==> src/rtl/ili9341_cmd_sequencer.sv <==
// ILI9341 link controller: panel reset pulse, init ROM walk, then RGB565 pixel streaming.
// Every byte goes to an external SPI shifter through a load/done handshake.
module ili9341_cmd_sequencer #(
    parameter int unsigned ROM_DEPTH        = 48,
    parameter int unsigned RST_LOW_CYC      = 16,
    parameter int unsigned RST_WAIT_CYC     = 32,
    parameter int unsigned SLPOUT_WAIT_CYC  = 64,
    parameter int unsigned PIXELS_PER_FRAME = 76800
) (
    input  logic                         clk,
    input  logic                         rst_n,
    input  logic                         start_i,
    output logic [$clog2(ROM_DEPTH)-1:0] rom_addr_o,
    input  logic [9:0]                   rom_data_i,
    output logic [7:0]                   byte_data_o,
    output logic                         byte_dc_o,
    output logic                         byte_load_o,
    input  logic                         byte_done_i,
    input  logic [15:0]                  pix_data_i,
    input  logic                         pix_valid_i,
    output logic                         pix_ready_o,
    output logic                         lcd_rst_n_o,
    output logic                         init_done_o,
    output logic                         frame_start_o
);

    localparam int unsigned AW       = $clog2(ROM_DEPTH);
    localparam int unsigned DlyMax01 = (RST_LOW_CYC > RST_WAIT_CYC) ? RST_LOW_CYC : RST_WAIT_CYC;
    localparam int unsigned DlyMax   = (DlyMax01 > SLPOUT_WAIT_CYC) ? DlyMax01 : SLPOUT_WAIT_CYC;
    localparam int unsigned DW       = $clog2(DlyMax) + 1;
    localparam int unsigned PW       = $clog2(PIXELS_PER_FRAME) + 1;

    // The INIT_FETCH cycle that follows a wait state completes the wait, so exit one early.
    localparam logic [DW-1:0] RstLowLast  = DW'(RST_LOW_CYC - 1);
    localparam logic [DW-1:0] RstWaitLast = DW'((RST_WAIT_CYC >= 2) ? RST_WAIT_CYC - 2 : 0);
    localparam logic [DW-1:0] SlpLast     = DW'((SLPOUT_WAIT_CYC >= 2) ? SLPOUT_WAIT_CYC - 2 : 0);
    localparam logic [PW-1:0] PixFrame    = PW'(PIXELS_PER_FRAME);
    localparam logic [AW-1:0] RomLast     = AW'(ROM_DEPTH - 1);

    typedef enum logic [2:0] {
        StIdle, StHwRst, StRstWait, StInitFetch, StInitWait, StSlpWait, StStream
    } state_e;

    typedef enum logic [1:0] {PhIdle, PhHiBusy, PhLoBusy, PhCmdBusy} phase_e;

    state_e          state_q;
    phase_e          phase_q;
    logic [DW-1:0]   dly_q;
    logic [PW-1:0]   pix_cnt_q;
    logic [AW-1:0]   rom_addr_q;
    logic [7:0]      byte_data_q;
    logic            byte_dc_q;
    logic            byte_load_q;
    logic [7:0]      pix_lo_q;
    logic            pix_ready_q;
    logic            lcd_rst_n_q;
    logic            init_done_q;
    logic            frame_start_q;
    logic            unused_loop_flag;

    assign unused_loop_flag = rom_data_i[9];

    always_ff @(posedge clk or negedge rst_n) begin
        if (!rst_n) begin
            state_q       <= StIdle;
            phase_q       <= PhIdle;
            dly_q         <= '0;
            pix_cnt_q     <= '0;
            rom_addr_q    <= RomLast;
            byte_data_q   <= 8'h00;
            byte_dc_q     <= 1'b0;
            byte_load_q   <= 1'b0;
            pix_lo_q      <= 8'h00;
            pix_ready_q   <= 1'b0;
            lcd_rst_n_q   <= 1'b0;
            init_done_q   <= 1'b0;
            frame_start_q <= 1'b0;
        end else begin
            byte_load_q   <= 1'b0;
            frame_start_q <= 1'b0;
            case (state_q)
                StIdle: begin
                    if (start_i) begin
                        dly_q   <= '0;
                        state_q <= StHwRst;
                    end
                end
                StHwRst: begin
                    if (dly_q == RstLowLast) begin
                        dly_q       <= '0;
                        lcd_rst_n_q <= 1'b1;
                        state_q     <= StRstWait;
                    end else begin
                        dly_q <= dly_q + 1'b1;
                    end
                end
                StRstWait: begin
                    if (dly_q == RstWaitLast) begin
                        dly_q   <= '0;
                        state_q <= StInitFetch;
                    end else begin
                        dly_q <= dly_q + 1'b1;
                    end
                end
                StInitFetch: begin
                    if (rom_data_i[8:0] == 9'h0FF || rom_addr_q == '0) begin
                        state_q       <= StStream;
                        phase_q       <= PhIdle;
                        init_done_q   <= 1'b1;
                        frame_start_q <= 1'b1;
                        pix_cnt_q     <= '0;
                        pix_ready_q   <= 1'b1;
                    end else begin
                        byte_data_q <= rom_data_i[7:0];
                        byte_dc_q   <= rom_data_i[8];
                        byte_load_q <= 1'b1;
                        state_q     <= StInitWait;
                    end
                end
                StInitWait: begin
                    if (byte_done_i) begin
                        rom_addr_q <= rom_addr_q - 1'b1;
                        if (!byte_dc_q && byte_data_q == 8'h11) begin
                            dly_q   <= '0;
                            state_q <= StSlpWait;
                        end else begin
                            state_q <= StInitFetch;
                        end
                    end
                end
                StSlpWait: begin
                    if (dly_q == SlpLast) begin
                        dly_q   <= '0;
                        state_q <= StInitFetch;
                    end else begin
                        dly_q <= dly_q + 1'b1;
                    end
                end
                StStream: begin
                    unique case (phase_q)
                        PhIdle: begin
                            if (pix_cnt_q == PixFrame) begin
                                byte_data_q   <= 8'h2C;
                                byte_dc_q     <= 1'b0;
                                byte_load_q   <= 1'b1;
                                frame_start_q <= 1'b1;
                                pix_cnt_q     <= '0;
                                pix_ready_q   <= 1'b0;
                                phase_q       <= PhCmdBusy;
                            end else if (pix_valid_i && pix_ready_q) begin
                                byte_data_q <= pix_data_i[15:8];
                                byte_dc_q   <= 1'b1;
                                byte_load_q <= 1'b1;
                                pix_lo_q    <= pix_data_i[7:0];
                                pix_ready_q <= 1'b0;
                                phase_q     <= PhHiBusy;
                            end
                        end
                        PhHiBusy: begin
                            // Low byte goes out the cycle after the high byte completes.
                            if (byte_done_i) begin
                                byte_data_q <= pix_lo_q;
                                byte_dc_q   <= 1'b1;
                                byte_load_q <= 1'b1;
                                phase_q     <= PhLoBusy;
                            end
                        end
                        PhLoBusy: begin
                            if (byte_done_i) begin
                                pix_cnt_q   <= pix_cnt_q + 1'b1;
                                pix_ready_q <= (pix_cnt_q + 1'b1) != PixFrame;
                                phase_q     <= PhIdle;
                            end
                        end
                        PhCmdBusy: begin
                            if (byte_done_i) begin
                                pix_ready_q <= 1'b1;
                                phase_q     <= PhIdle;
                            end
                        end
                    endcase
                end
                default: state_q <= StIdle;
            endcase
        end
    end

    assign rom_addr_o    = rom_addr_q;
    assign byte_data_o   = byte_data_q;
    assign byte_dc_o     = byte_dc_q;
    assign byte_load_o   = byte_load_q;
    assign pix_ready_o   = pix_ready_q;
    assign lcd_rst_n_o   = lcd_rst_n_q;
    assign init_done_o   = init_done_q;
    assign frame_start_o = frame_start_q;

endmodule

==> config.mk <==
export PLATFORM = ihp-sg13g2
export DESIGN_NAME = ili9341_cmd_sequencer
export DESIGN_NICKNAME = d
export VERILOG_FILES = /design/src/rtl/ili9341_cmd_sequencer.sv
export SDC_FILE = /design/constraint.sdc
export NUM_CORES = 1
export LEC_CHECK = 0
export BUFFER_PORTS_ARGS = -buffer_cell sg13g2_buf_4
export CAP_MARGIN = 20
export CELL_PAD_IN_SITES_DETAIL_PLACEMENT = 2
export CELL_PAD_IN_SITES_GLOBAL_PLACEMENT = 2
export CORE_ASPECT_RATIO = 0.75
export CORE_MARGIN = 30
export CORE_UTILIZATION = 28
export CTS_CLUSTER_SIZE = 7
export DETAILED_ROUTE_END_ITERATION = 12
export PLACE_DENSITY_LB_ADDON = 0.1
export SYNTH_ARGS = -nofsm -noshare
export SYNTH_HDL_FRONTEND = slang
export SYNTH_SLANG_ARGS = --single-unit
==> constraint.sdc <==
create_clock -name clk -period 1.25 [get_ports clk]
set_input_delay 0.1875 -clock clk [delete_from_list [all_inputs] [get_ports clk]]
set_output_delay 0.1875 -clock clk [all_outputs]
set_load 0.01 [all_outputs]
==> results of run 1 <==
routing by layer:
layer / vias to the layer above / routed length, µm / track usage
Metal5: - / 0 / 0
Metal4: 0 / 72 / 0
Metal3: 13 / 7620 / 0.0885
Metal2: 1564 / 9080 / 0.130
Metal1: 1759 / - / -
report_power, final:
group / internal (mW) / total (mW) / switching, mW
registers: 2.50 / 2.50 / 0.00224
clock network: 1.93 / 2.68 / 0.754
logic: 0.0723 / 0.135 / 0.0626
total: 4.50 / 5.31 / 0.818
per-stage QoR:
step	util	worst slack [ps]	TNS, ps	cells
global route	0.429	-286	-8150	578
floorplan	-	-2.29	-2.29	366
finish	0.429	-189	-4110	578
global placement	0.358	-154	-3450	520
CTS	0.411	-144	-2890	558
detailed placement	0.358	-181	-4530	520
layout make-up:
cell class                 count  area [µm²]
multi-input combinational    261        2860
timing repair buffer         203        2270
inverter                      33         192
sequential                    58        2860
fill                        1382       11900
clock buffer                  17         749
clock inverter                 6        32.7
worst max-delay path by stage:
stage,start,to,slack (ps),cells past startpoint
6_report,pix_cnt_q[2]$_DFFE_PN0P_,pix_cnt_q[10]$_DFFE_PN0P_,-190,10
5_1_grt,pix_cnt_q[2]$_DFFE_PN0P_,pix_cnt_q[17]$_DFFE_PN0P_,-290,9
4_1_cts,pix_cnt_q[1]$_DFFE_PN0P_,byte_data_o[4]$_DFFE_PN0P_,-140,8
3_5_place_dp,pix_cnt_q[1]$_DFFE_PN0P_,pix_cnt_q[17]$_DFFE_PN0P_,-180,8
3_3_place_gp,pix_cnt_q[2]$_DFFE_PN0P_,byte_data_o[4]$_DFFE_PN0P_,-150,8
2_1_floorplan,pix_cnt_q[2]$_DFFE_PN0P_,byte_dc_o$_DFFE_PN0P_,-2,6
registers in the layout (all words and copies together), names as in the netlist:
| signal | count |
|---|---|
| state_q | 3 |
| byte_data_o | 8 |
| dly_q | 7 |
| init_done_o | 1 |
| pix_cnt_q | 18 |
| byte_dc_o | 1 |
| pix_lo_q | 8 |
| pix_ready_o | 1 |
| byte_load_o | 1 |
| frame_start_o | 1 |
| lcd_rst_n_o | 1 |
| rom_addr_o | 6 |
| phase_q | 2 |
critical path, cell delays in order, from the launching register on:
cell and delay, ps:
dfrbpq_2 190, buf_8 80, nand4_1 140, buf_4 120, nor3_2 110, buf_2 110, and3_1 150, buf_2 110
nand3_1 120, xor2_1 140, nor2_1 60
logic make-up after synthesis:
| kind of cell | synth area share |
|---|---|
| compound gates | 0.126 |
| xor+xnor | 0.0344 |
| mux | 0.0399 |
| flops | 0.481 |
| simple gates | 0.261 |
| buf+inv | 0.0580 |
cells in the final DEF, fill, tap and decap left out, types with 5 or more instances in the layout:
cell       n
nand4_1   10
a22oi_1    6
xnor2_1   10
nand3_1   14
inv_1     36
nor2_1    22
and4_1     5
a21oi_1    7
buf_4     57
nor2b_1    5
a221oi_1  11
nand2_2    6
nand2b_1  12
nor3_1    10
buf_2     30
dfrbpq_1  46
buf_16    17
nor4_1     5
nor2_2     5
mux2_1    13
o21ai_1   36
nor3_2     7
dfrbpq_2  12
a21o_1     7
buf_1     97
buf_8     19
nand2_1   30
nor4_2     5
repair_timing:
item | 4_1_cts | 5_1_grt
setup buffers | 16 | 23
gates resized for setup | 41 | 46
endpoints found under the setup margin | 48 | 51
pin swaps | 35 | 23
==> impl_metrics.toml, run 1 <==
[synthesis]
synth_top_cell_by_area = "dfrbpq_1"
syn_area_um2 = 5910
synth_top_cells_by_count = "dfrbpq_1 (58), nand2_1 (36), o21ai_1 (36)"
yosysMostFrequentCell = "dfrbpq_1"
yosys_warnings = 1
syn_nets = 397
syn_area_per_cell_um2 = 16.2
synth-seq-cells = 58
ys_seq_area_frac = 0.481
synthCells = 366
yosys.cell_types.count = 37
synth_top_area_frac = 0.481
synth_ff_type = "dfrbpq_1"
synth_area_leaders = "dfrbpq_1 (48%), o21ai_1 (5.5%), nand2_1 (4.4%)"

[hold_path]
min_path_type = "input pin to flip-flop"
whs_endpoint = "pix_lo_q[1]$_DFFE_PN0P_"
hold_start = "pix_data_i[1]"
hold_depth = 2

[drt]
drc = 0
ant_nets = 0
vias = 3336
first_pass_iters = 4
first_iter_violations = 84
wl_per_cell_um = 29.0
wl_um = 16800
vias_per_cell = 5.77

[worst_setup_path]
critPathKind = "flip-flop to flip-flop"
worstRegToRegCells = 10
cp-start-kind = "flip-flop"
r2r_start = "pix_cnt_q[2]$_DFFE_PN0P_"
reg2reg_slack_ps = -190
endpoint_kind = "flip-flop"
cp.required_ps = 1420
r2r-end = "pix_cnt_q[10]$_DFFE_PN0P_"
cp.arrival_ps = 1610
crit_fanout = 4

[clock_tree]
postCtsHoldBufs = 0
cts.sink_count = 58
cts_tree = "done"
htreeDepth = 4
cts_buffers = 17
cts.reportedPaths.clkPinSlew_ps = 30
clk_latency_ps = 300
cts.path.max_buffers = 2
clock-root-buffer = "buf_8"

[sta]
fin_crit_sh = 1.15
finClkSkew_ps = 5.07
grt_setup_unrepaired = "yes"
fin_ws_ps = -189
hold_ws_ps = 85.1
drv_slew = 0
fin_crit_ps = 1440
tightest_slew_ps = 227
finalHoldViolCount = 0
finalSetupViolCount = 36
max_slew_margin = 0.910
drv_fanout = 1
fmax_ghz = 0.695

[layout]
post-route-cell-area_um2 = 8970
drive_gt1_frac = 0.306
area_growth_pct = 51.8
nets = 605
diodes = 0

[floorplan]
die_h_um = 186
start_util = 0.283
ios = 51
dieArea_um2 = 42300
core-area_um2 = 20900
rows = 33
nWellTaps = 0
chipWidth_um = 228

[outcome]
violations = "max-fanout violations, negative setup slack"
status = "finished, violations left"

[placed_design]
hpwl_um = 12700
gp_congestion = 0.515
portBuffers = 49
place_area_um2 = 7480

[grt]
antenna_found_initial = 0
grt_pass1_wl_um = 25400
grt.overflow.total = 0
grtUsageTotal = 0.0536
grt_max_degree = 17
grt_pass1_vias = 3722

[pwr]
pwr_density_cell_nw_per_um2 = 592
power_mw = 5.31
vdd_ir_drop_max_mv = 16.7
p_leak_nw = 803

[run]
maxCapViolations = 0
No activity file was read; power rests on OpenSTA's default activity.
==> inputs of run 2 (changes only) <==
--- a/config.mk
+++ b/config.mk
@@ -5,6 +5,7 @@
 export SDC_FILE = /design/constraint.sdc
 export NUM_CORES = 1
 export LEC_CHECK = 0
+export ABC_AREA = 1
 export BUFFER_PORTS_ARGS = -buffer_cell sg13g2_buf_4
 export CAP_MARGIN = 20
 export CELL_PAD_IN_SITES_DETAIL_PLACEMENT = 2
==> run 2 against run 1 <==
- the run still ends with max-fanout violations, negative setup slack unresolved
- register-to-register slack lost 110 ps
- sequential power decreased by 3%
- final cell count increased by 19%
- combinational power rose by 9%
- core utilization is 6.0 points higher
- fmax is 7.0% lower
- design area grew 8.1%
- critical path type unchanged
- largest power group unchanged
==> impl_metrics.toml, run 2 <==
[pwr]
p_leak_nw = 693
power_frac_seq = 0.452
switchingPower_mw = 0.865
p_int_mw = 4.49
clkPwrFrac = 0.521
power_mw = 5.36
pwr_density_cell_nw_per_um2 = 553
comb_power_share = 0.027
power_switching_share = 0.161
vdd_ir_drop_max_mv = 10.1

[synthesis]
synth-seq-cells = 58
yosys_warnings = 1
syn_area_um2 = 5650
synth_top_cells_by_count = "inv_1 (67), nand2_1 (66), dfrbpq_1 (58)"
synthCells = 389
syn_area_per_cell_um2 = 14.5
yosys.cell_types.count = 28
syn_nets = 420
synth_top_cell_by_area = "dfrbpq_1"
synth_ff_type = "dfrbpq_1"
ys_seq_area_frac = 0.503
yosysMostFrequentCell = "inv_1"
synth_top_area_frac = 0.503
synth_area_leaders = "dfrbpq_1 (50%), nand2_1 (8.5%), inv_1 (6.5%)"

[drt]
first_iter_violations = 173
drc = 0
ant_nets = 0
vias = 3682
wl_um = 19300
first_pass_iters = 4
vias_per_cell = 5.34
wl_per_cell_um = 27.9

[worst_setup_path]
r2r_start = "pix_cnt_q[1]$_DFFE_PN0P_"
reg2reg_slack_ps = -300
critPathKind = "flip-flop to flip-flop"
endpoint_kind = "flip-flop"
cp.required_ps = 1430
cp.arrival_ps = 1720
crit_fanout = 3
worstRegToRegCells = 12
r2r-end = "pix_ready_o$_DFFE_PN0P_"
cp-start-kind = "flip-flop"

[layout]
fin_util = 0.490
final.fill_count = 1299
area_growth_pct = 71.6
largest_reg_flops = 18
drive_gt1_frac = 0.332
layout_commonest_cell = "buf_1"
diodes = 0
mostFrequentLayoutCells = "buf_1 (177), inv_1 (60), buf_4 (52), dfrbpq_1 (46), nand2_1 (43)"
nets = 708
post-route-cell-area_um2 = 9700
top_register = "pix_cnt_q"

[sta]
finalSetupViolCount = 43
finClkSkew_ps = 11.2
grt_setup_unrepaired = "yes"
fin_crit_sh = 1.24
finalHoldViolCount = 0
fmax_ghz = 0.646
drv_slew = 0
max_slew_margin = 0.909
setup_tns_ps = -6130
fin_crit_ps = 1550
fin_ws_ps = -298
drv_fanout = 1
tightest_slew_ps = 228

[hold_path]
hold_depth = 3
hold_start = "pix_data_i[2]"
min_path_type = "input pin to flip-flop"
whs_endpoint = "pix_lo_q[2]$_DFFE_PN0P_"

[floorplan]
rows = 32
ios = 51
start_util = 0.285
nWellTaps = 0
chipWidth_um = 224
dieArea_um2 = 41000
core-area_um2 = 19800
die_h_um = 183

[clock_tree]
cts.path.max_buffers = 2
cts_tree = "done"
cts.sink_count = 58
cts_buffers = 17
htreeDepth = 4
clock-root-buffer = "buf_8"
clk_latency_ps = 300
cts.reportedPaths.clkPinSlew_ps = 30

[placed_design]
place_area_um2 = 7560
hpwl_um = 13100
portBuffers = 49
place_ws_ps = -263
gp_congestion = 0.513

[outcome]
violations = "max-fanout violations, negative setup slack"
status = "finished, violations left"

[grt]
grt_max_degree = 17
grtUsageTotal = 0.0629
grt_pass1_vias = 4170
grt_pass1_wl_um = 29500
grt.overflow.total = 0
antenna_found_initial = 0

[run]
maxCapViolations = 0
run 2: kinds of logic (layout without fill, tap and decap cells):
logic type / count (synthesis) / in the layout / synth area share
AOI/OAI and AO/OA: 66 / 66 / 0.113
DFF: 58 / 58 / 0.503
muxes: 8 / 8 / 0.0257
and+or+nand+nor: 175 / 175 / 0.260
xor gates and xnor gates: 7 / 7 / 0.0180
buffers and inverters: 75 / 375 / 0.0809
run 2: worst max path at each step:
stage	from	endpoint	slack [ps]
after floorplan	pix_cnt_q[2]$_DFFE_PN0P_	pix_ready_o$_DFFE_PN0P_	-70
after global placement	pix_cnt_q[1]$_DFFE_PN0P_	pix_ready_o$_DFFE_PN0P_	-250
after detailed placement	pix_cnt_q[1]$_DFFE_PN0P_	pix_ready_o$_DFFE_PN0P_	-260
after CTS	pix_cnt_q[2]$_DFFE_PN0P_	pix_ready_o$_DFFE_PN0P_	-220
after global routing	pix_cnt_q[1]$_DFFE_PN0P_	pix_ready_o$_DFFE_PN0P_	-470
final	pix_cnt_q[1]$_DFFE_PN0P_	pix_ready_o$_DFFE_PN0P_	-300
run 2: through the flow:
| stage | hold slack [ps] | cells |
|---|---|---|
| global placement | 278 | 586 |
| finish | 53.8 | 689 |
| CTS | 34.6 | 679 |
| global route | 13.5 | 689 |
| floorplan | 260 | 389 |
| detailed placement | 282 | 586 |
run 2: worst max-delay path, cell delays in order, from the launching register on:
cell and delay, ps:
dfrbpq_2 180, nand3_1 110, buf_1 100, nor2_2 80
nand4_1 130, buf_2 110, nor3_2 110, nand4_1 150
buf_2 130, xnor2_1 110, nand3_1 100, nand2_1 60
nand2_1 40
run 2: power groups by stage:
stage	Clock (mW)	Sequential, mW	Combinational, mW
after floorplan	0	2.44	0.0189
after global placement	0	2.44	0.139
after detailed placement	0	2.44	0.142
after CTS	2.82	2.42	0.144
after global routing	2.93	2.42	0.161
final	2.79	2.42	0.147
run 2: area by class of cell:
| cell class | instances | area, µm² | share of cell area |
|---|---|---|---|
| Multi-Input combinational cell | 256 | 2720 | 0.280 |
| Timing Repair Buffer | 273 | 2840 | 0.293 |
| Clock inverter | 6 | 32.7 | 0.00337 |
| Inverter | 71 | 439 | 0.0453 |
| Sequential cell | 58 | 2860 | 0.295 |
| Clock buffer | 25 | 807 | 0.0833 |
run 2: per-layer routing:
layer,wire length [µm],vias to the layer above,global-route usage
Metal5,0,-,0
Metal4,228,0,0
Metal3,8360,42,0.100
Metal2,10700,1722,0.158
Metal1,-,1918,-
run 2: repair_timing:
action	4_1_cts	5_1_grt
gates resized for setup	83	64
setup buffers	64	24
pin swaps	28	41
hold endpoints to repair	0	1
hold buffers	0	1
endpoints found under the setup margin	47	55
==> inputs of run 3 (changes only) <==
--- a/config.mk
+++ b/config.mk
@@ -8,14 +8,12 @@
 export ABC_AREA = 1
 export BUFFER_PORTS_ARGS = -buffer_cell sg13g2_buf_4
 export CAP_MARGIN = 20
-export CELL_PAD_IN_SITES_DETAIL_PLACEMENT = 2
-export CELL_PAD_IN_SITES_GLOBAL_PLACEMENT = 2
 export CORE_ASPECT_RATIO = 0.75
 export CORE_MARGIN = 30
 export CORE_UTILIZATION = 28
+export CTS_BUF_LIST = sg13g2_buf_16
 export CTS_CLUSTER_SIZE = 7
 export DETAILED_ROUTE_END_ITERATION = 12
-export PLACE_DENSITY_LB_ADDON = 0.1
 export SYNTH_ARGS = -nofsm -noshare
 export SYNTH_HDL_FRONTEND = slang
 export SYNTH_SLANG_ARGS = --single-unit
==> run 3 against run 2 <==
- register-to-register slack gained 60 ps
- first-iteration DRC count is 27% lower
- count of clock-buffer cells in the layout decreased by 8
- the run still ends with max-fanout violations, negative setup slack unresolved
- core utilization shrank 2.9 points
- largest cell class unchanged
- critical endpoint is now pix_cnt_q[12]$_DFFE_PN0P_
- largest power group unchanged
==> impl_metrics.toml, run 3 (synthesized netlist as in run 2, its figures left out) <==
[sta]
setup_tns_ps = -4750
finalSetupViolCount = 35
fin_crit_sh = 1.19
finClkSkew_ps = 7.91
drv_slew = 0
fin_ws_ps = -236
grt_setup_unrepaired = "yes"
max_slew_margin = 0.909
fmax_ghz = 0.673
drv_fanout = 1
tightest_slew_ps = 229
finalHoldViolCount = 0
fin_crit_ps = 1490

[worst_setup_path]
path_cells = "buf_2 -> inv_2 -> nand2b_1 -> nor4_2 -> nand3_1 -> nand2_2 -> nand2_2 -> nor2_2 -> inv_4 -> nor2_2 -> buf_2 -> inv_4 -> o21ai_1"
crit_fanout = 6
cp.depth = 13
path_delay_family = "simple AND/OR/NAND/NOR gates"
crit_buf_inv = 5
cp-start-kind = "flip-flop"
worstRegToRegCells = 13
cpPeakStageDelay_ps = 180
critPathSlowestCell = "dfrbpq_2"
endpoint_kind = "flip-flop"
cp.arrival_ps = 1560
cp.required_ps = 1320
critPathKind = "flip-flop to flip-flop"

[floorplan]
die_h_um = 183
rows = 32
nWellTaps = 0
core-area_um2 = 19800
dieArea_um2 = 41000
chipWidth_um = 224
start_util = 0.285
ios = 51

[layout]
post-route-cell-area_um2 = 9120
mostFrequentLayoutCells = "buf_1 (156), inv_1 (69), dfrbpq_1 (50), buf_4 (49), nand2_1 (46)"
top_register = "pix_cnt_q"
final.fill_count = 1163
fin_util = 0.460
multi_input_area_um2 = 2690
fin_cells = 649
diodes = 0
nets = 668
area_growth_pct = 61.3
seq_area_um2 = 2860
drive_gt1_frac = 0.297
layout_commonest_cell = "buf_1"
largest_reg_flops = 18

[placed_design]
gp_congestion = 0.546
portBuffers = 49
place_area_um2 = 7460
place_ws_ps = -211
post-place-cells = 582
hpwl_um = 10600

[pwr]
power_switching_share = 0.156
comb_power_share = 0.026
switchingPower_mw = 0.826
power_frac_seq = 0.456
vdd_ir_drop_max_mv = 43.5
p_int_mw = 4.48
clkPwrFrac = 0.518
p_leak_nw = 742
pwr_density_cell_nw_per_um2 = 582

[grt]
grt.overflow.total = 0
grtUsageTotal = 0.0460
grt_max_degree = 17
antenna_found_initial = 0
grt_pass1_wl_um = 21700
grt_pass1_vias = 3579

[clock_tree]
cts.reportedPaths.clkPinSlew_ps = 20
htreeDepth = 4
cts.path.max_buffers = 2
cts.sink_count = 58
clk_latency_ps = 220
cts_buffers = 17
cts_tree = "done"
clock-root-buffer = "buf_16"

[drt]
first_iter_violations = 127
ant_nets = 0
drc = 0
wl_um = 14700
first_pass_iters = 4
vias_per_cell = 5.39
vias = 3498
wl_per_cell_um = 22.6

[outcome]
status = "finished, violations left"
violations = "max-fanout violations, negative setup slack"

[hold_path]
min_path_type = "input pin to flip-flop"
hold_depth = 3

[run]
maxCapViolations = 0
==> run 3: changes by cell type in the layout (fill, tap and decap cells not counted), sizes merged <==
cell and change:
buf -47, dlygate4sd3 -1, inv +8
==> run 3: through the flow <==
stage,total power [mW],hold slack (ps)
3_3_place_gp,2.57,280
6_report,5.31,152
3_5_place_dp,2.57,282
5_1_grt,5.42,144
2_1_floorplan,2.46,260
4_1_cts,5.34,136
==> run 3: final cells by class <==
type | count | share of cell area
multi-input cells | 256 | 0.295
clock inverters | 14 | 0.00836
flip-flops and latches | 58 | 0.313
inverters | 71 | 0.0468
clock buffers | 17 | 0.0846
repair buffers | 233 | 0.252
==> run 3: repair_timing <==
| item | in CTS | in global routing |
|---|---|---|
| setup endpoints to repair | 47 | 52 |
| setup buffers | 23 | 20 |
| gates resized for setup | 49 | 60 |
| pin swaps | 15 | 38 |
| hold buffers | 0 | 0 |
| cloned | 0 | 0 |
==> run 3: metal layers <==
metal	vias to the layer above	GRT usage	routed length (µm)
Metal2	1581	0.0965	7040
Metal4	0	0	372
Metal3	83	0.0881	7250
Metal1	1834	-	-
Metal5	-	0	0
==> run 3: final timing paths <==
check                                          from                    endpoint  slack, ps
min in group asynchronous                     rst_n   pix_cnt_q[13]$_DFFE_PN0P_        290
min reg2reg                 lcd_rst_n_o$_DFFE_PN0P_     lcd_rst_n_o$_DFFE_PN0P_        290
max in group asynchronous                     rst_n  byte_data_o[4]$_DFFE_PN0P_        660
max                        pix_cnt_q[1]$_DFFE_PN0P_   pix_cnt_q[12]$_DFFE_PN0P_       -240
min                                   pix_data_i[5]     pix_lo_q[5]$_DFFE_PN0P_        150
max reg2reg                pix_cnt_q[1]$_DFFE_PN0P_   pix_cnt_q[12]$_DFFE_PN0P_       -240
==> run 3: power by group through the flow <==
stage | registers (mW) | clock network [mW] | logic (mW)
CTS | 2.42 | 2.78 | 0.136
detailed placement | 2.44 | 0 | 0.133
global placement | 2.44 | 0 | 0.132
floorplan | 2.44 | 0 | 0.0189
global route | 2.42 | 2.86 | 0.147
finish | 2.42 | 2.75 | 0.135
==> run 3: worst register-to-register path, stage by stage, from the launching register on <==
cell and delay (ps):
dfrbpq_2 180, buf_2 70, inv_2 30, nand2b_1 80
nor4_2 110, nand3_1 170, nand2_2 100, nand2_2 70
nor2_2 110, inv_4 50, nor2_2 110, buf_2 120
inv_4 40, o21ai_1 110
